[config.mk]
export PLATFORM = ihp-sg13g2
export DESIGN_NAME = alu_seq_flat
export DESIGN_NICKNAME = d
export VERILOG_FILES = /design/src/rtl/alu_seq_if.sv /design/src/rtl/alu_seq.sv /design/src/flat_wrapper.sv
export SDC_FILE = /design/constraint.sdc
export NUM_CORES = 1
export LEC_CHECK = 0
export BUFFER_PORTS_ARGS = -buffer_cell sg13g2_buf_2
export CAP_MARGIN = 30
export CORE_ASPECT_RATIO = 1.4
export CORE_MARGIN = 20
export CORE_UTILIZATION = 41
export DETAILED_ROUTE_END_ITERATION = 16
export PLACE_DENSITY = 0.59
export SLEW_MARGIN = 20
export SYNTH_ARGS = -nofsm -noshare
export SYNTH_HDL_FRONTEND = slang
export SYNTH_SLANG_ARGS = --single-unit
[constraint.sdc]
create_clock -name clk -period 2.7 [get_ports clk]
set_clock_uncertainty 0.2 [all_clocks]
set_input_delay 0.27 -clock clk [delete_from_list [all_inputs] [get_ports clk]]
set_output_delay 0.27 -clock clk [all_outputs]
set_load 0.02 [all_outputs]
[src/rtl/alu_seq_if.sv]
// Handshake bundle between the datapath sequencer (master) and the ALU (slave).
interface alu_seq_if #(
  parameter int WIDTH = 8
);
  logic             in_valid;
  logic             in_ready;
  logic [WIDTH-1:0] a;
  logic [WIDTH-1:0] b;
  logic [3:0]       op;
  logic             out_valid;
  logic             out_ready;
  logic [WIDTH-1:0] y;
  logic             cf;
  logic             bf;
  logic             vf;
  logic             zf;
  logic             sf;
  logic             pf;

  modport master (
    output in_valid, a, b, op, out_ready,
    input  in_ready, out_valid, y, cf, bf, vf, zf, sf, pf
  );

  modport slave (
    input  in_valid, a, b, op, out_ready,
    output in_ready, out_valid, y, cf, bf, vf, zf, sf, pf
  );
endinterface

[src/rtl/alu_seq.sv]
// Registered ALU with valid/ready handshakes, a single-entry result register,
// a persistent carry for multi-word ADC/SBC chains and a shift-add MUL.
//
// state   | meaning
// --------+------------------------------------------------------------
// ST_IDLE | ready for a new op (subject to result-register backpressure)
// ST_MUL  | iterating one partial product per cycle, in_ready held low
module alu_seq #(
  parameter int WIDTH = 8
) (
  input  logic     clk,
  input  logic     rst_n,
  alu_seq_if.slave bus
);
  localparam int             MSB = WIDTH - 1;
  localparam int             CW  = $clog2(WIDTH);
  localparam logic [WIDTH:0] ONE = {{WIDTH{1'b0}}, 1'b1};

  localparam logic [3:0] OP_ADD = 4'b0000;
  localparam logic [3:0] OP_SUB = 4'b0001;
  localparam logic [3:0] OP_AND = 4'b0010;
  localparam logic [3:0] OP_OR  = 4'b0011;
  localparam logic [3:0] OP_XOR = 4'b0100;
  localparam logic [3:0] OP_NOT = 4'b0101;
  localparam logic [3:0] OP_INC = 4'b0110;
  localparam logic [3:0] OP_DEC = 4'b0111;
  localparam logic [3:0] OP_SHL = 4'b1000;
  localparam logic [3:0] OP_SHR = 4'b1001;
  localparam logic [3:0] OP_ROL = 4'b1010;
  localparam logic [3:0] OP_ROR = 4'b1011;
  localparam logic [3:0] OP_ADC = 4'b1100;
  localparam logic [3:0] OP_SBC = 4'b1101;
  localparam logic [3:0] OP_CMP = 4'b1110;
  localparam logic [3:0] OP_MUL = 4'b1111;

  typedef enum logic {ST_IDLE, ST_MUL} state_t;

  state_t           state, state_nxt;
  logic [WIDTH-1:0] a, b;
  logic [3:0]       op;
  logic             in_ready, accept, is_mul, is_logic;
  logic             mul_busy, mul_step, mul_done;

  logic [WIDTH-1:0] mcand, acc_hi, acc_lo;
  logic [CW-1:0]    cnt;
  logic [WIDTH:0]   msum;
  logic [WIDTH-1:0] mhi_nxt, mlo_nxt;

  logic [WIDTH:0]   s_add, s_sub, s_inc, s_dec, s_adc, s_sbc;
  logic [WIDTH-1:0] alu_y, flag_src;
  logic             alu_cf, alu_bf, alu_vf, alu_zf, alu_sf, alu_pf;

  logic [WIDTH-1:0] res_y;
  logic             res_cf, res_bf, res_vf, res_zf, res_sf, res_pf;
  logic             load, c_upd;

  logic             out_valid, c_reg;
  logic [WIDTH-1:0] y_q;
  logic             cf_q, bf_q, vf_q, zf_q, sf_q, pf_q;

  assign a        = bus.a;
  assign b        = bus.b;
  assign op       = bus.op;
  assign is_mul   = (op == OP_MUL);
  assign is_logic = (op == OP_AND) || (op == OP_OR) || (op == OP_XOR) || (op == OP_NOT);
  assign in_ready = ~mul_busy & (~out_valid | bus.out_ready);
  assign accept   = bus.in_valid & in_ready;

  // State register for the MUL sequencer.
  always_ff @(posedge clk or negedge rst_n) begin
    if (!rst_n) state <= ST_IDLE;
    else        state <= state_nxt;
  end

  // Next-state and MUL control; the last step coincides with the result load.
  always_comb begin
    state_nxt = state;
    mul_busy  = 1'b0;
    mul_step  = 1'b0;
    mul_done  = 1'b0;
    case (state)
      ST_IDLE: if (accept && is_mul) state_nxt = ST_MUL;
      ST_MUL: begin
        mul_busy = 1'b1;
        mul_step = 1'b1;
        if (cnt == '0) begin
          mul_done  = 1'b1;
          state_nxt = ST_IDLE;
        end
      end
      default: state_nxt = ST_IDLE;
    endcase
  end

  // One shift-add step: {hi,lo} = ({hi + (lo[0] ? mcand : 0), lo}) >> 1.
  always_comb begin
    msum    = {1'b0, acc_hi} + {1'b0, {WIDTH{acc_lo[0]}} & mcand};
    mhi_nxt = msum[WIDTH:1];
    mlo_nxt = {msum[0], acc_lo[MSB:1]};
  end

  // Multiplier operand/accumulator registers; cnt counts down to the final step.
  always_ff @(posedge clk or negedge rst_n) begin
    if (!rst_n) begin
      mcand  <= '0;
      acc_hi <= '0;
      acc_lo <= '0;
      cnt    <= '0;
    end else if (accept && is_mul) begin
      mcand  <= a;
      acc_hi <= '0;
      acc_lo <= b;
      cnt    <= CW'(WIDTH - 1);
    end else if (mul_step) begin
      acc_hi <= mhi_nxt;
      acc_lo <= mlo_nxt;
      cnt    <= cnt - 1'b1;
    end
  end

  // Single-cycle ALU; CMP reports zf/sf/pf from the difference while y keeps a.
  always_comb begin
    s_add  = {1'b0, a} + {1'b0, b};
    s_sub  = {1'b0, a} + {1'b0, ~b} + ONE;
    s_inc  = {1'b0, a} + ONE;
    s_dec  = {1'b0, a} + {1'b0, {WIDTH{1'b1}}};
    s_adc  = {1'b0, a} + {1'b0, b} + {{WIDTH{1'b0}}, c_reg};
    s_sbc  = {1'b0, a} + {1'b0, ~b} + {{WIDTH{1'b0}}, c_reg};
    alu_y  = '0;
    alu_cf = 1'b0;
    alu_bf = 1'b0;
    alu_vf = 1'b0;
    case (op)
      OP_ADD: begin
        alu_y  = s_add[MSB:0];
        alu_cf = s_add[WIDTH];
        alu_vf = ~(a[MSB] ^ b[MSB]) & (a[MSB] ^ s_add[MSB]);
      end
      OP_SUB, OP_CMP: begin
        alu_y  = (op == OP_CMP) ? a : s_sub[MSB:0];
        alu_cf = s_sub[WIDTH];
        alu_bf = ~s_sub[WIDTH];
        alu_vf = (a[MSB] ^ b[MSB]) & (a[MSB] ^ s_sub[MSB]);
      end
      OP_AND: alu_y = a & b;
      OP_OR:  alu_y = a | b;
      OP_XOR: alu_y = a ^ b;
      OP_NOT: alu_y = ~a;
      OP_INC: begin
        alu_y  = s_inc[MSB:0];
        alu_cf = s_inc[WIDTH];
        alu_vf = ~a[MSB] & s_inc[MSB];
      end
      OP_DEC: begin
        alu_y  = s_dec[MSB:0];
        alu_cf = s_dec[WIDTH];
        alu_bf = ~s_dec[WIDTH];
        alu_vf = a[MSB] & ~s_dec[MSB];
      end
      OP_SHL: begin
        alu_y  = {a[MSB-1:0], 1'b0};
        alu_cf = a[MSB];
        alu_vf = a[MSB] ^ a[MSB-1];
      end
      OP_SHR: begin
        alu_y  = {1'b0, a[MSB:1]};
        alu_cf = a[0];
      end
      OP_ROL: begin
        alu_y  = {a[MSB-1:0], a[MSB]};
        alu_cf = a[MSB];
      end
      OP_ROR: begin
        alu_y  = {a[0], a[MSB:1]};
        alu_cf = a[0];
      end
      OP_ADC: begin
        alu_y  = s_adc[MSB:0];
        alu_cf = s_adc[WIDTH];
        alu_vf = ~(a[MSB] ^ b[MSB]) & (a[MSB] ^ s_adc[MSB]);
      end
      OP_SBC: begin
        alu_y  = s_sbc[MSB:0];
        alu_cf = s_sbc[WIDTH];
        alu_bf = ~s_sbc[WIDTH];
        alu_vf = (a[MSB] ^ b[MSB]) & (a[MSB] ^ s_sbc[MSB]);
      end
      default: alu_y = '0;
    endcase
    flag_src = (op == OP_CMP) ? s_sub[MSB:0] : alu_y;
    alu_zf   = (flag_src == '0);
    alu_sf   = flag_src[MSB];
    alu_pf   = ~^flag_src;
  end

  // Select what loads into the result register: finished MUL or the single-cycle ALU.
  always_comb begin
    load  = mul_done | (accept & ~is_mul);
    c_upd = mul_done | (accept & ~is_mul & ~is_logic);
    if (mul_done) begin
      res_y  = mlo_nxt;
      res_cf = |mhi_nxt;
      res_bf = 1'b0;
      res_vf = |mhi_nxt;
      res_zf = (mlo_nxt == '0);
      res_sf = mlo_nxt[MSB];
      res_pf = ~^mlo_nxt;
    end else begin
      res_y  = alu_y;
      res_cf = alu_cf;
      res_bf = alu_bf;
      res_vf = alu_vf;
      res_zf = alu_zf;
      res_sf = alu_sf;
      res_pf = alu_pf;
    end
  end

  // Result register and carry chain; a consume without a new load drops out_valid.
  always_ff @(posedge clk or negedge rst_n) begin
    if (!rst_n) begin
      out_valid <= 1'b0;
      c_reg     <= 1'b0;
      y_q       <= '0;
      cf_q      <= 1'b0;
      bf_q      <= 1'b0;
      vf_q      <= 1'b0;
      zf_q      <= 1'b0;
      sf_q      <= 1'b0;
      pf_q      <= 1'b0;
    end else begin
      if (load) begin
        out_valid <= 1'b1;
        y_q       <= res_y;
        cf_q      <= res_cf;
        bf_q      <= res_bf;
        vf_q      <= res_vf;
        zf_q      <= res_zf;
        sf_q      <= res_sf;
        pf_q      <= res_pf;
      end else if (out_valid && bus.out_ready) begin
        out_valid <= 1'b0;
      end
      if (c_upd) c_reg <= res_cf;
    end
  end

  assign bus.in_ready  = in_ready;
  assign bus.out_valid = out_valid;
  assign bus.y         = y_q;
  assign bus.cf        = cf_q;
  assign bus.bf        = bf_q;
  assign bus.vf        = vf_q;
  assign bus.zf        = zf_q;
  assign bus.sf        = sf_q;
  assign bus.pf        = pf_q;
endmodule

[src/flat_wrapper.sv]
// flat-port wrapper written by rule: the top's interface ports become plain ports
module alu_seq_flat 
#(
  parameter int WIDTH = 8
)
  (clk, rst_n, bus_in_valid, bus_a, bus_b, bus_op, bus_out_ready, bus_in_ready, bus_out_valid, bus_y, bus_cf, bus_bf, bus_vf, bus_zf, bus_sf, bus_pf);
  alu_seq_if #(.WIDTH(WIDTH)) bus_i ();
  input  logic clk;
  input  logic rst_n;
  input wire logic [$bits(bus_i.in_valid)-1:0] bus_in_valid;
  input wire logic [$bits(bus_i.a)-1:0] bus_a;
  input wire logic [$bits(bus_i.b)-1:0] bus_b;
  input wire logic [$bits(bus_i.op)-1:0] bus_op;
  input wire logic [$bits(bus_i.out_ready)-1:0] bus_out_ready;
  output wire logic [$bits(bus_i.in_ready)-1:0] bus_in_ready;
  output wire logic [$bits(bus_i.out_valid)-1:0] bus_out_valid;
  output wire logic [$bits(bus_i.y)-1:0] bus_y;
  output wire logic [$bits(bus_i.cf)-1:0] bus_cf;
  output wire logic [$bits(bus_i.bf)-1:0] bus_bf;
  output wire logic [$bits(bus_i.vf)-1:0] bus_vf;
  output wire logic [$bits(bus_i.zf)-1:0] bus_zf;
  output wire logic [$bits(bus_i.sf)-1:0] bus_sf;
  output wire logic [$bits(bus_i.pf)-1:0] bus_pf;
  assign bus_i.in_valid = bus_in_valid;
  assign bus_i.a = bus_a;
  assign bus_i.b = bus_b;
  assign bus_i.op = bus_op;
  assign bus_i.out_ready = bus_out_ready;
  assign bus_in_ready = bus_i.in_ready;
  assign bus_out_valid = bus_i.out_valid;
  assign bus_y = bus_i.y;
  assign bus_cf = bus_i.cf;
  assign bus_bf = bus_i.bf;
  assign bus_vf = bus_i.vf;
  assign bus_zf = bus_i.zf;
  assign bus_sf = bus_i.sf;
  assign bus_pf = bus_i.pf;
  alu_seq #(.WIDTH(WIDTH)) u_core (.clk(clk), .rst_n(rst_n), .bus(bus_i));
endmodule
# ---- Yosys cells after proc, flatten, opt, wreduce, memory -nomap -nowiden
# Cells that the tools add are included.
dict set report classes {
  add_sub_neg 9
  mul 0
  div 0
  n_lt_le_gt_ge 0
  eq_ne 15
  n_shift 0
  n_mux 27
  n_bitwise 36
  n_reduce_logical 17
}
# operator count
set ops {}
lappend ops {{8-bit one-hot mux with 14 select lines} 1}
lappend ops {{8-bit 2-to-1 mux} 7}
lappend ops {{4-bit equality test (second input constant)} 8}
lappend ops {{8-bit by 8-bit adder with 9-bit output} 3}
lappend ops {{9-bit by 1-bit adder with 9-bit output} 2}
lappend ops {{8-bit AND} 2}
lappend ops {{4-bit by 3-bit equality test with 1-bit output (second input constant)} 4}
lappend ops {{8-bit zero test} 2}
lappend ops {{8-bit NOT} 2}
lappend ops {{8-bit XNOR reduction} 2}
lappend ops {{1-bit 2-to-1 mux} 13}
lappend ops {{1-bit NOT} 11}
lappend ops {{1-bit AND} 10}
lappend ops {{8-bit by 1-bit adder with 9-bit output (second input constant)} 1}
lappend ops {{8-bit by 8-bit adder with 9-bit output (second input constant)} 1}
lappend ops {{9-bit by 1-bit adder with 9-bit output (second input constant)} 1}
lappend ops {{4-bit by 2-bit equality test with 1-bit output (second input constant)} 2}
lappend ops {{8-bit OR} 1}
lappend ops {{1-bit one-hot mux with 8 select lines} 1}
lappend ops {{8-bit OR reduction} 1}
lappend ops {{8-bit XOR} 1}
lappend ops {{1-bit one-hot mux with 7 select lines} 1}
lappend ops {{3-bit 2-to-1 mux} 2}
lappend ops {{2-bit OR reduction} 3}
lappend ops {{11 further kinds} 22}
dict set report word_totals {
  regBits 44
  latchBits 0
  ramBits 0
  mem_bits_ro 0
  input_bits 24
  memories 0
}

# ---- Depth between registers and ports, before layout
# Gate-level depths: netlist of the first run.
dict set report logic_depth {
  word_depth 8
  depth_mapped 15
}

# ---- Least setup slack after synthesis of the first run
# No wires, ideal clock.
dict set report synth_timing {
  path_kind {input port to flip-flop}
  start {input port bus_b[0]}
  end {register u_core.zf_q, in the netlist u_core.bus.zf}
  setup_time_ns 0.128
  arrival_time_ns 2.053
  slack_ns 0.319
  cell_stages 15
  n_path_buf 3
  cell_sequence {buf_8 nand2b_2 a221oi_1 buf_2 nor2_2 a221oi_1 buf_8 o21ai_1 a221oi_1 nand2_2 mux2_1 a221oi_1 nor2_1 nand3b_1 a22oi_1}
}
dict set report synth_between {
  elab_chain_cells 8
  word_cells_on_any_way 14
  classes_between {add/sub (5); mux (4); bitwise (4); reduce/logical (1)}
}
# element line
set synth_rtl {}
lappend synth_rtl {{start, declared} flat_wrapper.sv:12} ;# input wire logic [$bits(bus_i.b)-1:0] bus_b;
lappend synth_rtl {{8-bit NOT} {alu_seq.sv:124, alu_seq.sv:128}}
lappend synth_rtl {{8-bit by 8-bit adder with 9-bit output} {alu_seq.sv:124, alu_seq.sv:128}}
lappend synth_rtl {{9-bit by 1-bit adder with 9-bit output} alu_seq.sv:124} ;# s_sub = {1'b0, a} + {1'b0, ~b} + ONE;
lappend synth_rtl {{8-bit 2-to-1 mux} alu_seq.sv:140} ;# alu_y = (op == OP_CMP) ? a : s_sub[MSB:0];
lappend synth_rtl {{8-bit one-hot mux with 14 select lines} alu_seq.sv:133} ;# case (op)
lappend synth_rtl {{8-bit 2-to-1 mux *} alu_seq.sv:190} ;# flag_src = (op == OP_CMP) ? s_sub[MSB:0] : alu_y;
lappend synth_rtl {{8-bit zero test *} alu_seq.sv:191} ;# alu_zf = (flag_src == '0);
lappend synth_rtl {{1-bit 2-to-1 mux *} alu_seq.sv:200} ;# if (mul_done) begin
lappend synth_rtl {{end signal, assigned} alu_seq.sv:238} ;# zf_q <= res_zf;
lappend synth_rtl {{end, declared} alu_seq.sv:59} ;# logic cf_q, bf_q, vf_q, zf_q, sf_q, pf_q;
# Every way passes the cells marked *; elsewhere a longest branch is shown, timed or not.
# A chain may end at the register's enable or synchronous reset.

# ---- Worst setup path in the final report of the first run
dict set report layout_timing {
  start {input port bus_a[2]}
  end {register u_core.pf_q, in the netlist u_core.bus.pf}
}
dict set report layout_between {
  elab_chain_cells 7
  word_cells_on_any_way 16
  classes_between {add/sub (7); mux (4); bitwise (4); reduce/logical (1)}
}
# element line
set layout_rtl {}
lappend layout_rtl {{start, declared} flat_wrapper.sv:11} ;# input wire logic [$bits(bus_i.a)-1:0] bus_a;
lappend layout_rtl {{8-bit by 8-bit adder with 9-bit output} {alu_seq.sv:124, alu_seq.sv:128}}
lappend layout_rtl {{9-bit by 1-bit adder with 9-bit output} alu_seq.sv:124}
lappend layout_rtl {{8-bit 2-to-1 mux} alu_seq.sv:140}
lappend layout_rtl {{8-bit one-hot mux with 14 select lines} alu_seq.sv:133}
lappend layout_rtl {{8-bit 2-to-1 mux *} alu_seq.sv:190}
lappend layout_rtl {{8-bit XNOR reduction *} alu_seq.sv:193} ;# alu_pf = ~^flag_src;
lappend layout_rtl {{1-bit 2-to-1 mux *} alu_seq.sv:200}
lappend layout_rtl {{end signal, assigned} alu_seq.sv:240} ;# pf_q <= res_pf;
lappend layout_rtl {{end, declared} alu_seq.sv:59}
# Marked as above.

==> results of run 1 <==
[synth_stat cells (all sizes together) (24+ instances only)]
library cell,instances
a22oi,30
o21ai,110
a21oi,56
a221oi,27
nand3,45
inv,32
dfrbpq,44
xnor2,44
nor2,58
and2,24
nor3,31
buf,77
nand2,96
[cell type report]
class,instances,area share [%]
clock buffer,9,2.032
clock inverter,4,0.2084
inverter,32,1.667
multi-input combinational,671,64.35
sequential,44,20.63
timing repair buffer,148,11.12
[placed cells by master, fill, tap and decap left out, drive strengths merged, types with 14 or more instances in the layout]
| cell type | instances |
|---|---|
| and2 | 24 |
| nand4 | 16 |
| a221oi | 27 |
| a22oi | 30 |
| nand2b | 22 |
| buf | 157 |
| nor2b | 17 |
| mux2 | 14 |
| nor2 | 58 |
| a21o | 22 |
| inv | 36 |
| o21ai | 110 |
| nand3 | 45 |
| nand2 | 96 |
| dfrbpq | 44 |
| xnor2 | 44 |
| a21oi | 56 |
| nor3 | 31 |
[what timing repair did]
action                                  4_1_cts  5_1_grt
gates resized for setup                       0        0
hold buffers                                  0        0
setup buffers                                 0        2
endpoints found under the setup margin        0        1
[worst min path at each step]
stage / endpoint / depth (start not counted)
finish: u_core.bus.out_valid$_DFFE_PN0P_ / 2
global route: u_core.bus.out_valid$_DFFE_PN0P_ / 2
CTS: u_core.bus.out_valid$_DFFE_PN0P_ / 2
detailed placement: u_core.mcand[7]$_DFFE_PN0P_ / 2
global placement: u_core.bus.cf$_DFFE_PN0P_ / 2
floorplan: u_core.mcand[7]$_DFFE_PN0P_ / 2
[through the flow]
stage          hold WS, ns  setup WS [ns]  power (mW)
3_3_place_gp       0.08075        0.06636       2.758
4_1_cts            0.03731         0.2337       3.212
3_5_place_dp       0.08408        0.04584       2.786
6_report           0.05397         0.1613       3.215
2_1_floorplan      0.06268         0.3193       2.388
5_1_grt            0.05615        0.01074       3.406
[cells by family (layout without fill, tap and decap cells)]
logic type             Yosys count  after routing  synth area share [%]
multiplexers                    14             14                 2.617
AND/OR/NAND/NOR                358            358                 32.71
buffers and inverters          109            193                 8.560
AO/OA/AOI/OAI                  245            245                 25.84
XOR/XNOR                        54             54                 8.074
flip-flops                      44             44                 22.20
[routing by layer]
metal / vias to the layer above / share of wire (%)
Metal1: 3115 / -
Metal2: 3088 / 50
Metal3: 336 / 41
Metal4: 2 / 8.6
Metal5: - / 0.034
[power by group through the flow]
stage                     clock, mW  sequential (mW)  combinational, mW
after global placement            0             1.45               1.31
after global routing          0.445             1.47               1.49
after CTS                     0.424             1.45               1.34
after detailed placement          0             1.46               1.33
final                         0.416             1.45               1.35
after floorplan                   0             1.43              0.960
==> reports/qor.txt, run 1 <==
Final core utilization - 45.37%
Area contributors post-synth - dfrbpq_1 (22%), o21ai_1 (10%), nand2_1 (7.1%)
Global routing usage on Metal2 - 26.80%
TritonCTS clock tree - built
Slew margin rel. - 85.27%
Fillers - 1547
Wire length on Metal2 - 13470 um
Detailed-placement wirelength estimate - 22260 um
Multi-input logic area - 6722 sq um
FF-to-FF End - u_core.bus.zf$_DFFE_PN0P_
Critical path launch point - bus_a[2]
Number of diodes - 0
Max-fanout violation count - 0
Final Max Tran Viols - 0
GRT overflow - 0
CP arrival - 2.39 ns
Seq. cell area - 2156 sq um
Register area share after synthesis - 22.20%
Starting Density - 42.17%
Int Pwr - 2.082 mW
Post-layout min period - 2.539 ns
FF+latch count, synth - 44
WP buf/inv - 3
Detail Route Metal4 WL - 2301 um
Area Growth Syn to Fin - 7.606%
Via density - 7.204
Worst Hold Launch - bus_out_ready
Max incr delay on CP - 0.29 ns
ANT nets after route - 0
Largest net degree at the start of global routing - 9
Row cnt - 47
Fin area - 10450 sq um
Vias in the first global route - 6124
Top_reg_cell synth - dfrbpq_1
Syn Nets - 848
Placed Cells - 893
Crit-path max FO - 7
CP Cell Sequence - buf_2 -> buf_1 -> xnor2_1 -> and3_1 -> and3_1 -> nand3_1 -> a221oi_1 -> o21ai_1 -> a221oi_1 -> buf_1 -> o21ai_1 -> a21o_1 -> nand3_1
Die area - 37770 sq um
Critical path endpoint - u_core.bus.pf$_DFFE_PN0P_
Clk buf depth - 2
Hold crit path type - in -> reg
Top Usage Layer GRT - Metal2
Psw - 1.132 mW
Initial antenna violation count - 0
Post-synth top area cell - dfrbpq_1
Share of post-route cells with drive strength above 1 - 6.938%
Buffers on Ports - 39
Syn Inst Count - 824
Metal3 WL - 10900 um
Worst-margin pin slew - 0.3695 ns
Number of max-cap violations - 0
Drt pass-1 iters - 5
Final period utilization - 94.02%
Worst vdd ir - 4627 uV
H-tree Lvls - 3
Grt Metal4 use - 0.2438%
Kind of critical path - in -> reg
Top cell type's share of synthesized area - 22.20%
Syn Area/Cell - 11.78 sq um
Well Taps - 0
Total track usage - 9.600%
Number of library cell types mapped by synthesis - 35
First-pass GRT wire length - 41080 um
Combinational Power Share - 42.0%
WL/cell - 29.38 um
Fmax - 393.9 MHz
Top Ports - 40
Worst EP required - 2.55 ns
# setup viols final - 0
Sw Ratio - 35.21%
TNS Setup - 0 ns
CP Capture Type - register
Slowest CP cell - xnor2_1
R2R Setup Slk - 0.38 ns
Vias after detailed routing - 6541
R2r worst-path depth - 12
Die Y - 222.1 um
Sink Count - 44
RSZ-0062 raised after global routing - false
Top Family by Delay on Critical Path - simple AND/OR/NAND/NOR gates
Layout net count - 930
Chip width - 170.1 um
Core area - 23020 sq um
Post-placement cell area - 10200 sq um
Mapped cell area - 9709 sq um
Leakage - 808.5 nW
Reg2reg start - u_core.c_reg$_DFFE_PN0P_
Clock root buffer - buf_8
DRC marker count from the first detailed-route iteration - 498
Final Hold Fails - 0
WL final - 26680 um
Synth warn - 1
Reg power frac - 45.0%
Later-pin clock latency in the skew report - 0.17 ns
Fin cells - 908
Clock network fraction of total power - 12.9%
Stages on worst setup path - 13
TritonCTS Buffers - 9
RD Place Congestion - 0.5109
Pwr dens - 307.7 nW/um^2
Worst-path clk slew - 0.03 ns
DRC - 0
Startpoint types - input pin
Status - completed
Metal3 Usage GRT - 13.07%
Power figures use the tool's default switching activity.
==> run 2: changes to the inputs <==
Settings changed: CORE_MARGIN 20 to default.
==> reports/qor.txt, run 2 (synthesized netlist as in run 1, its figures left out) <==
Total power - 3.223 mW (+0.24%)
DRC marker count from the first detailed-route iteration - 598 (+20%)
Reg power frac - 44.9% (about the same)
GRT overflow - 0 (unchanged)
Max-fanout violation count - 0 (unchanged)
Row cnt - 47 (unchanged)
Worst-path clk slew - 0.03 ns (about the same)
Pwr dens - 308.8 nW/um^2 (+0.34%)
Total track usage - 10.03% (+0.43 points)
Starting Density - 42.17% (unchanged)
CP arrival - 2.39 ns (about the same)
Later-pin clock latency in the skew report - 0.17 ns (about the same)
Kind of critical path - in -> reg
Buffers on Ports - 39 (unchanged)
Core area - 23020 sq um (unchanged)
Top Ports - 40 (unchanged)
Int Pwr - 2.082 mW (about the same)
Layout net count - 928 (-0.22%)
Final period utilization - 94.15% (+0.13 points)
Number of max-cap violations - 0 (unchanged)
First-pass GRT wire length - 41000 um (-0.18%)
Fmax - 393.4 MHz (-0.13%)
Worst-margin pin slew - 0.4053 ns (+0.03584 ns)
Share of post-route cells with drive strength above 1 - 7.174% (+0.24 points)
Postcts setup bufs - 0 (unchanged)
Clock network fraction of total power - 13.1% (+0.2 points)
Most common cell after layout, fill and taps aside - o21ai_1
TritonCTS clock tree - built
Hold crit path type - in -> reg
WL/cell - 29.80 um (+1.4%)
Worst EP required - 2.54 ns (about the same)
Chip width - 165.1 um (-2.9%)
Hold_buf cts - 0 (unchanged)
ANT nets after route - 0 (unchanged)
Final Hold Fails - 0 (unchanged)
WL final - 27000 um (+1.2%)
Vias after detailed routing - 6550 (+0.14%)
Commonest non-fill, non-tap cells in the layout - o21ai_1 (110), buf_1 (96), nand2_1 (95)
Well Taps - 0 (unchanged)
Combinational Power Share - 42.0% (about the same)
Psw - 1.140 mW (+0.70%)
Number of diodes - 0 (unchanged)
Via density - 7.230 (+0.36%)
DRC - 0 (unchanged)
Initial antenna violation count - 0 (unchanged)
Leakage - 815.9 nW (+0.92%)
Multi-input logic area - 6722 sq um (unchanged)
Seq. cell area - 2156 sq um (unchanged)
Crit-path max FO - 8 (+1)
Worst vdd ir - 6272 uV (+36%)
TNS Setup - 0 ns (unchanged)
Detailed-placement wirelength estimate - 22430 um (+0.77%)
Clk buf depth - 2 (unchanged)
Sink Count - 44 (unchanged)
Clock root buffer - buf_8
Startpoint types - input pin
RD Place Congestion - 0.5183 (+1.4%)
Area Growth Syn to Fin - 7.494%
Vias in the first global route - 6038 (-1.4%)
Post-CTS resize count - 0 (unchanged)
H-tree Lvls - 3 (unchanged)
Die Y - 217.1 um (-2.3%)
Sw Ratio - 35.37% (+0.16 points)
TritonCTS Buffers - 9 (unchanged)
Post-layout min period - 2.542 ns (+0.003377 ns)
CP Capture Type - register
Final Max Tran Viols - 0 (unchanged)
Fillers - 1511 (-2.3%)
Drt pass-1 iters - 5 (unchanged)
RSZ-0062 raised after global routing - false
Largest net degree at the start of global routing - 9 (unchanged)
# setup viols final - 0 (unchanged)
Status - completed
Die area - 35830 sq um (-5.1%)
Slew margin rel. - 83.84% (-1.4 points)
-- run 2: worst paths after layout --
check | startpoint | endpoint | cells past startpoint | slack (ns)
worst max-delay path | bus_a[0] | u_core.bus.zf$_DFFE_PN0P_ | 14 | 0.16
worst min-delay path | bus_out_ready | u_core.bus.out_valid$_DFFE_PN0P_ | 2 | 0.05
worst max register to register | u_core.c_reg$_DFFE_PN0P_ | u_core.bus.pf$_DFFE_PN0P_ | 12 | 0.40
worst min register to register | u_core.mcand[7]$_DFFE_PN0P_ | u_core.mcand[7]$_DFFE_PN0P_ | 2 | 0.09
max in group asynchronous | rst_n | u_core.bus.y[3]$_DFFE_PN0P_ | 4 | 1.44
min in group asynchronous | rst_n | u_core.mcand[4]$_DFFE_PN0P_ | 1 | 0.13
-- run 2: critical path, cell delays in order --
cell	delay [ns]
buf_2	0.10
nor2b_2	0.16
a221oi_1	0.11
a21o_1	0.16
a221oi_1	0.19
buf_2	0.17
o21ai_1	0.11
a221oi_1	0.25
nand2_2	0.12
mux2_1	0.16
a221oi_1	0.26
nor2_1	0.10
nand3b_1	0.13
a22oi_1	0.10
-- run 2: cell type report --
type | instances | share of cell area, %
Clock inverter | 4 | 0.2086
Multi-Input combinational cell | 671 | 64.41
Inverter | 32 | 1.669
Sequential cell | 44 | 20.65
Clock buffer | 9 | 2.034
Timing Repair Buffer | 146 | 11.02
-- run 2: layer usage --
metal | vias to the layer above | share of wire, % | wire length [um] | GRT usage (%)
Metal1 | 3106 | - | - | -
Metal4 | 2 | 9.6 | 2599 | 1.003
Metal3 | 352 | 39 | 10620 | 13.36
Metal2 | 3090 | 51 | 13770 | 27.07
Metal5 | - | 0.0074 | 2 | 0
-- run 2: power by group through the flow --
stage          Sequential, mW  Combinational (mW)  Clock (mW)
6_report                 1.45                1.35       0.422
4_1_cts                  1.45                1.34       0.429
3_5_place_dp             1.46                1.33           0
5_1_grt                  1.48                1.48       0.454
3_3_place_gp             1.45                1.31           0
2_1_floorplan            1.43               0.960           0
-- run 2: through the flow --
step	utilization [%]	hold slack [ns]	instances	worst slack, ns	instance area, sq um
global route	45.33	0.04018	906	0.03578	10440
finish	45.33	0.04525	906	0.1580	10440
floorplan	-	0.06268	824	0.3193	9709
global placement	44.31	0.08004	893	0.07160	10200
CTS	45.33	0.03518	906	0.2343	10440
detailed placement	44.31	0.08715	893	0.04322	10200
==> run 3: changes to the inputs <==
Settings changed: BUFFER_PORTS_ARGS -buffer_cell sg13g2_buf_2 to default, CORE_UTILIZATION 41 to 66, DONT_BUFFER_PORTS from default to 1, PLACE_DENSITY 0.59 to 0.85, SKIP_LAST_GASP from default to 1.
==> reports/qor.txt, run 3 (synthesized netlist as in run 1, its figures left out) <==
Status - finished with violations
Failing checks - max-fanout violations
Commonest non-fill, non-tap cells in the layout - o21ai_1 (110), nand2_1 (95), nor2_1 (57)
Final Max Tran Viols - 0 (unchanged)
Leakage - 335.3 nW (-59%)
Layout net count - 821 (-12%)
RD Place Congestion - 0.6182 (+19%)
Most common cell after layout, fill and taps aside - o21ai_1
First-pass GRT wire length - 36210 um (-12%)
Share of post-route cells with drive strength above 1 - 1.877% (-5.3 points)
Fin cells - 799 (-12%)
Vias in the first global route - 5471 (-9.4%)
Buffers on Ports - 0 (-100%)
Max-fanout violation count - 1 (+1)
Number of max-cap violations - 0 (unchanged)
Post-CTS resize count - 0 (unchanged)
Psw - 1.035 mW (-9.2%)
Post-layout min period - 2.432 ns (-0.1101 ns)
Die area - 24550 sq um (-31%)
Sw Ratio - 34.02% (-1.4 points)
TritonCTS clock tree - built
Kind of critical path - in -> reg
H-tree Lvls - 3 (unchanged)
Total track usage - 12.85% (+2.8 points)
Clk buf depth - 2 (unchanged)
Clock root buffer - buf_8
DRC - 0 (unchanged)
Pwr dens - 317.0 nW/um^2 (+2.6%)
Initial antenna violation count - 0 (unchanged)
Worst EP required - 2.55 ns (about the same)
Hold_ws - 0.0002403 ns (-0.04501 ns)
CP Capture Type - register
TritonCTS Buffers - 9 (unchanged)
Hold crit path type - in -> async
Number of diodes - 0 (unchanged)
Starting Density - 67.90% (+26 points)
Core area - 14300 sq um (-38%)
Final period utilization - 90.07% (-4.1 points)
Max incr delay on CP - 0.32 ns (+0.06 ns)
Combinational Power Share - 36.6% (-5.4 points)
TNS Setup - 0 ns (unchanged)
Via density - 7.636 (+5.6%)
Startpoint types - input pin
Top Ports - 40 (unchanged)
Vias after detailed routing - 6101 (-6.9%)
WL final - 22930 um (-15%)
Final Hold Fails - 0 (unchanged)
Chip width - 137.5 um (-17%)
DRC marker count from the first detailed-route iteration - 669 (+12%)
WL/cell - 28.70 um (-3.7%)
Fmax - 411.2 MHz (+4.5%)
Reg power frac - 50.0% (+5.1 points)
Worst-margin pin slew - 0.4285 ns (+0.02323 ns)
Drt pass-1 iters - 5 (unchanged)
Int Pwr - 2.007 mW (-3.6%)
Largest net degree at the start of global routing - 45 (+36)
ANT nets after route - 0 (unchanged)
Detailed-placement wirelength estimate - 18340 um (-18%)
Area Growth Syn to Fin - -1.159%
Later-pin clock latency in the skew report - 0.17 ns (about the same)
Row cnt - 37 (-21%)
RSZ-0062 raised after global routing - false
Worst-path clk slew - 0.03 ns (about the same)
Slew margin rel. - 82.91% (-0.93 points)
Crit-path max FO - 14 (+6)
Clock network fraction of total power - 13.4% (+0.3 points)
GRT overflow - 0 (unchanged)
Slowest CP cell - a221oi_1
# setup viols final - 0 (unchanged)
Worst vdd ir - 5060 uV (-19%)
Die Y - 178.5 um (-18%)
Sink Count - 44 (unchanged)
Placed Cells - 783 (-12%)
Well Taps - 0 (unchanged)
CP Cell Sequence - nand2b_2 -> a221oi_1 -> nor2_2 -> a221oi_1 -> or4_1 -> and4_1 -> nand4_1 -> o21ai_1 -> a21oi_1 -> o21ai_1 -> a21o_1 -> nand3_1
CP arrival - 2.28 ns (-0.11 ns)
## run 3: final cells by class
cell class / count / area, sq um
sequential: 44 / 2156
clock inverter: 4 / 21.77
clock buffer: 9 / 212.3
multi-input combinational: 671 / 6722
timing repair buffer: 39 / 310.3
inverter: 32 / 174.2
fill: 758 / 4703
## run 3: layer usage
layer   wire, um  share of wire (%)  up-vias  global-route usage, %
Metal1         -                  -     2890                      -
Metal2     10640                 46     2719                  35.78
Metal3      8867                 39      479                  16.49
Metal4      3367                 15       13                  2.251
Metal5        54               0.24        -                      0
## run 3: power groups by stage
stage,Sequential (mW),Clock (mW),Combinational (mW)
CTS,1.53,0.412,1.09
global route,1.55,0.441,1.23
floorplan,1.43,0,0.960
finish,1.52,0.407,1.11
global placement,1.52,0,1.05
detailed placement,1.53,0,1.08
## run 3: critical path: cells and delay by family
kind | cells | cell delay, ns
AO/OA/AOI/OAI | 6 | 1.20
AND/OR/NAND/NOR | 6 | 0.80
## run 3: what timing repair did
action                                 CTS  global route
setup endpoints to repair                0             0
endpoints found under the hold margin    1            12
hold buffers                             1             2
setup buffers                            0             0
## run 3: stage by stage
| step | instance area, sq um | total power, mW | utilization (%) | setup slack, ns |
|---|---|---|---|---|
| floorplan | 9709 | 2.388 | - | 0.3193 |
| global placement | 9313 | 2.571 | 65.13 | 0.2636 |
| detailed placement | 9313 | 2.613 | 65.13 | 0.1469 |
| CTS | 9564 | 3.029 | 66.88 | 0.3354 |
| global route | 9596 | 3.228 | 67.11 | 0.1477 |
| finish | 9596 | 3.042 | 67.11 | 0.2680 |
## run 3: final timing paths
| check | end | cells after the start | from | slack [ns] |
|---|---|---|---|---|
| min in group clk | u_core.mcand[4]$_DFFE_PN0P_ | 2 | bus_a[4] | 0 |
| worst min-delay path | u_core.acc_hi[4]$_DFFE_PN0P_ | 0 | rst_n | 0.0002 |
| worst max-delay path | u_core.bus.pf$_DFFE_PN0P_ | 12 | bus_b[0] | 0.27 |
| worst min register to register | u_core.mcand[2]$_DFFE_PN0P_ | 2 | u_core.mcand[2]$_DFFE_PN0P_ | 0.11 |
| worst max register to register | u_core.bus.pf$_DFFE_PN0P_ | 12 | u_core.c_reg$_DFFE_PN0P_ | 0.33 |
| max in group asynchronous | u_core.mcand[2]$_DFFE_PN0P_ | 1 | rst_n | 1.62 |
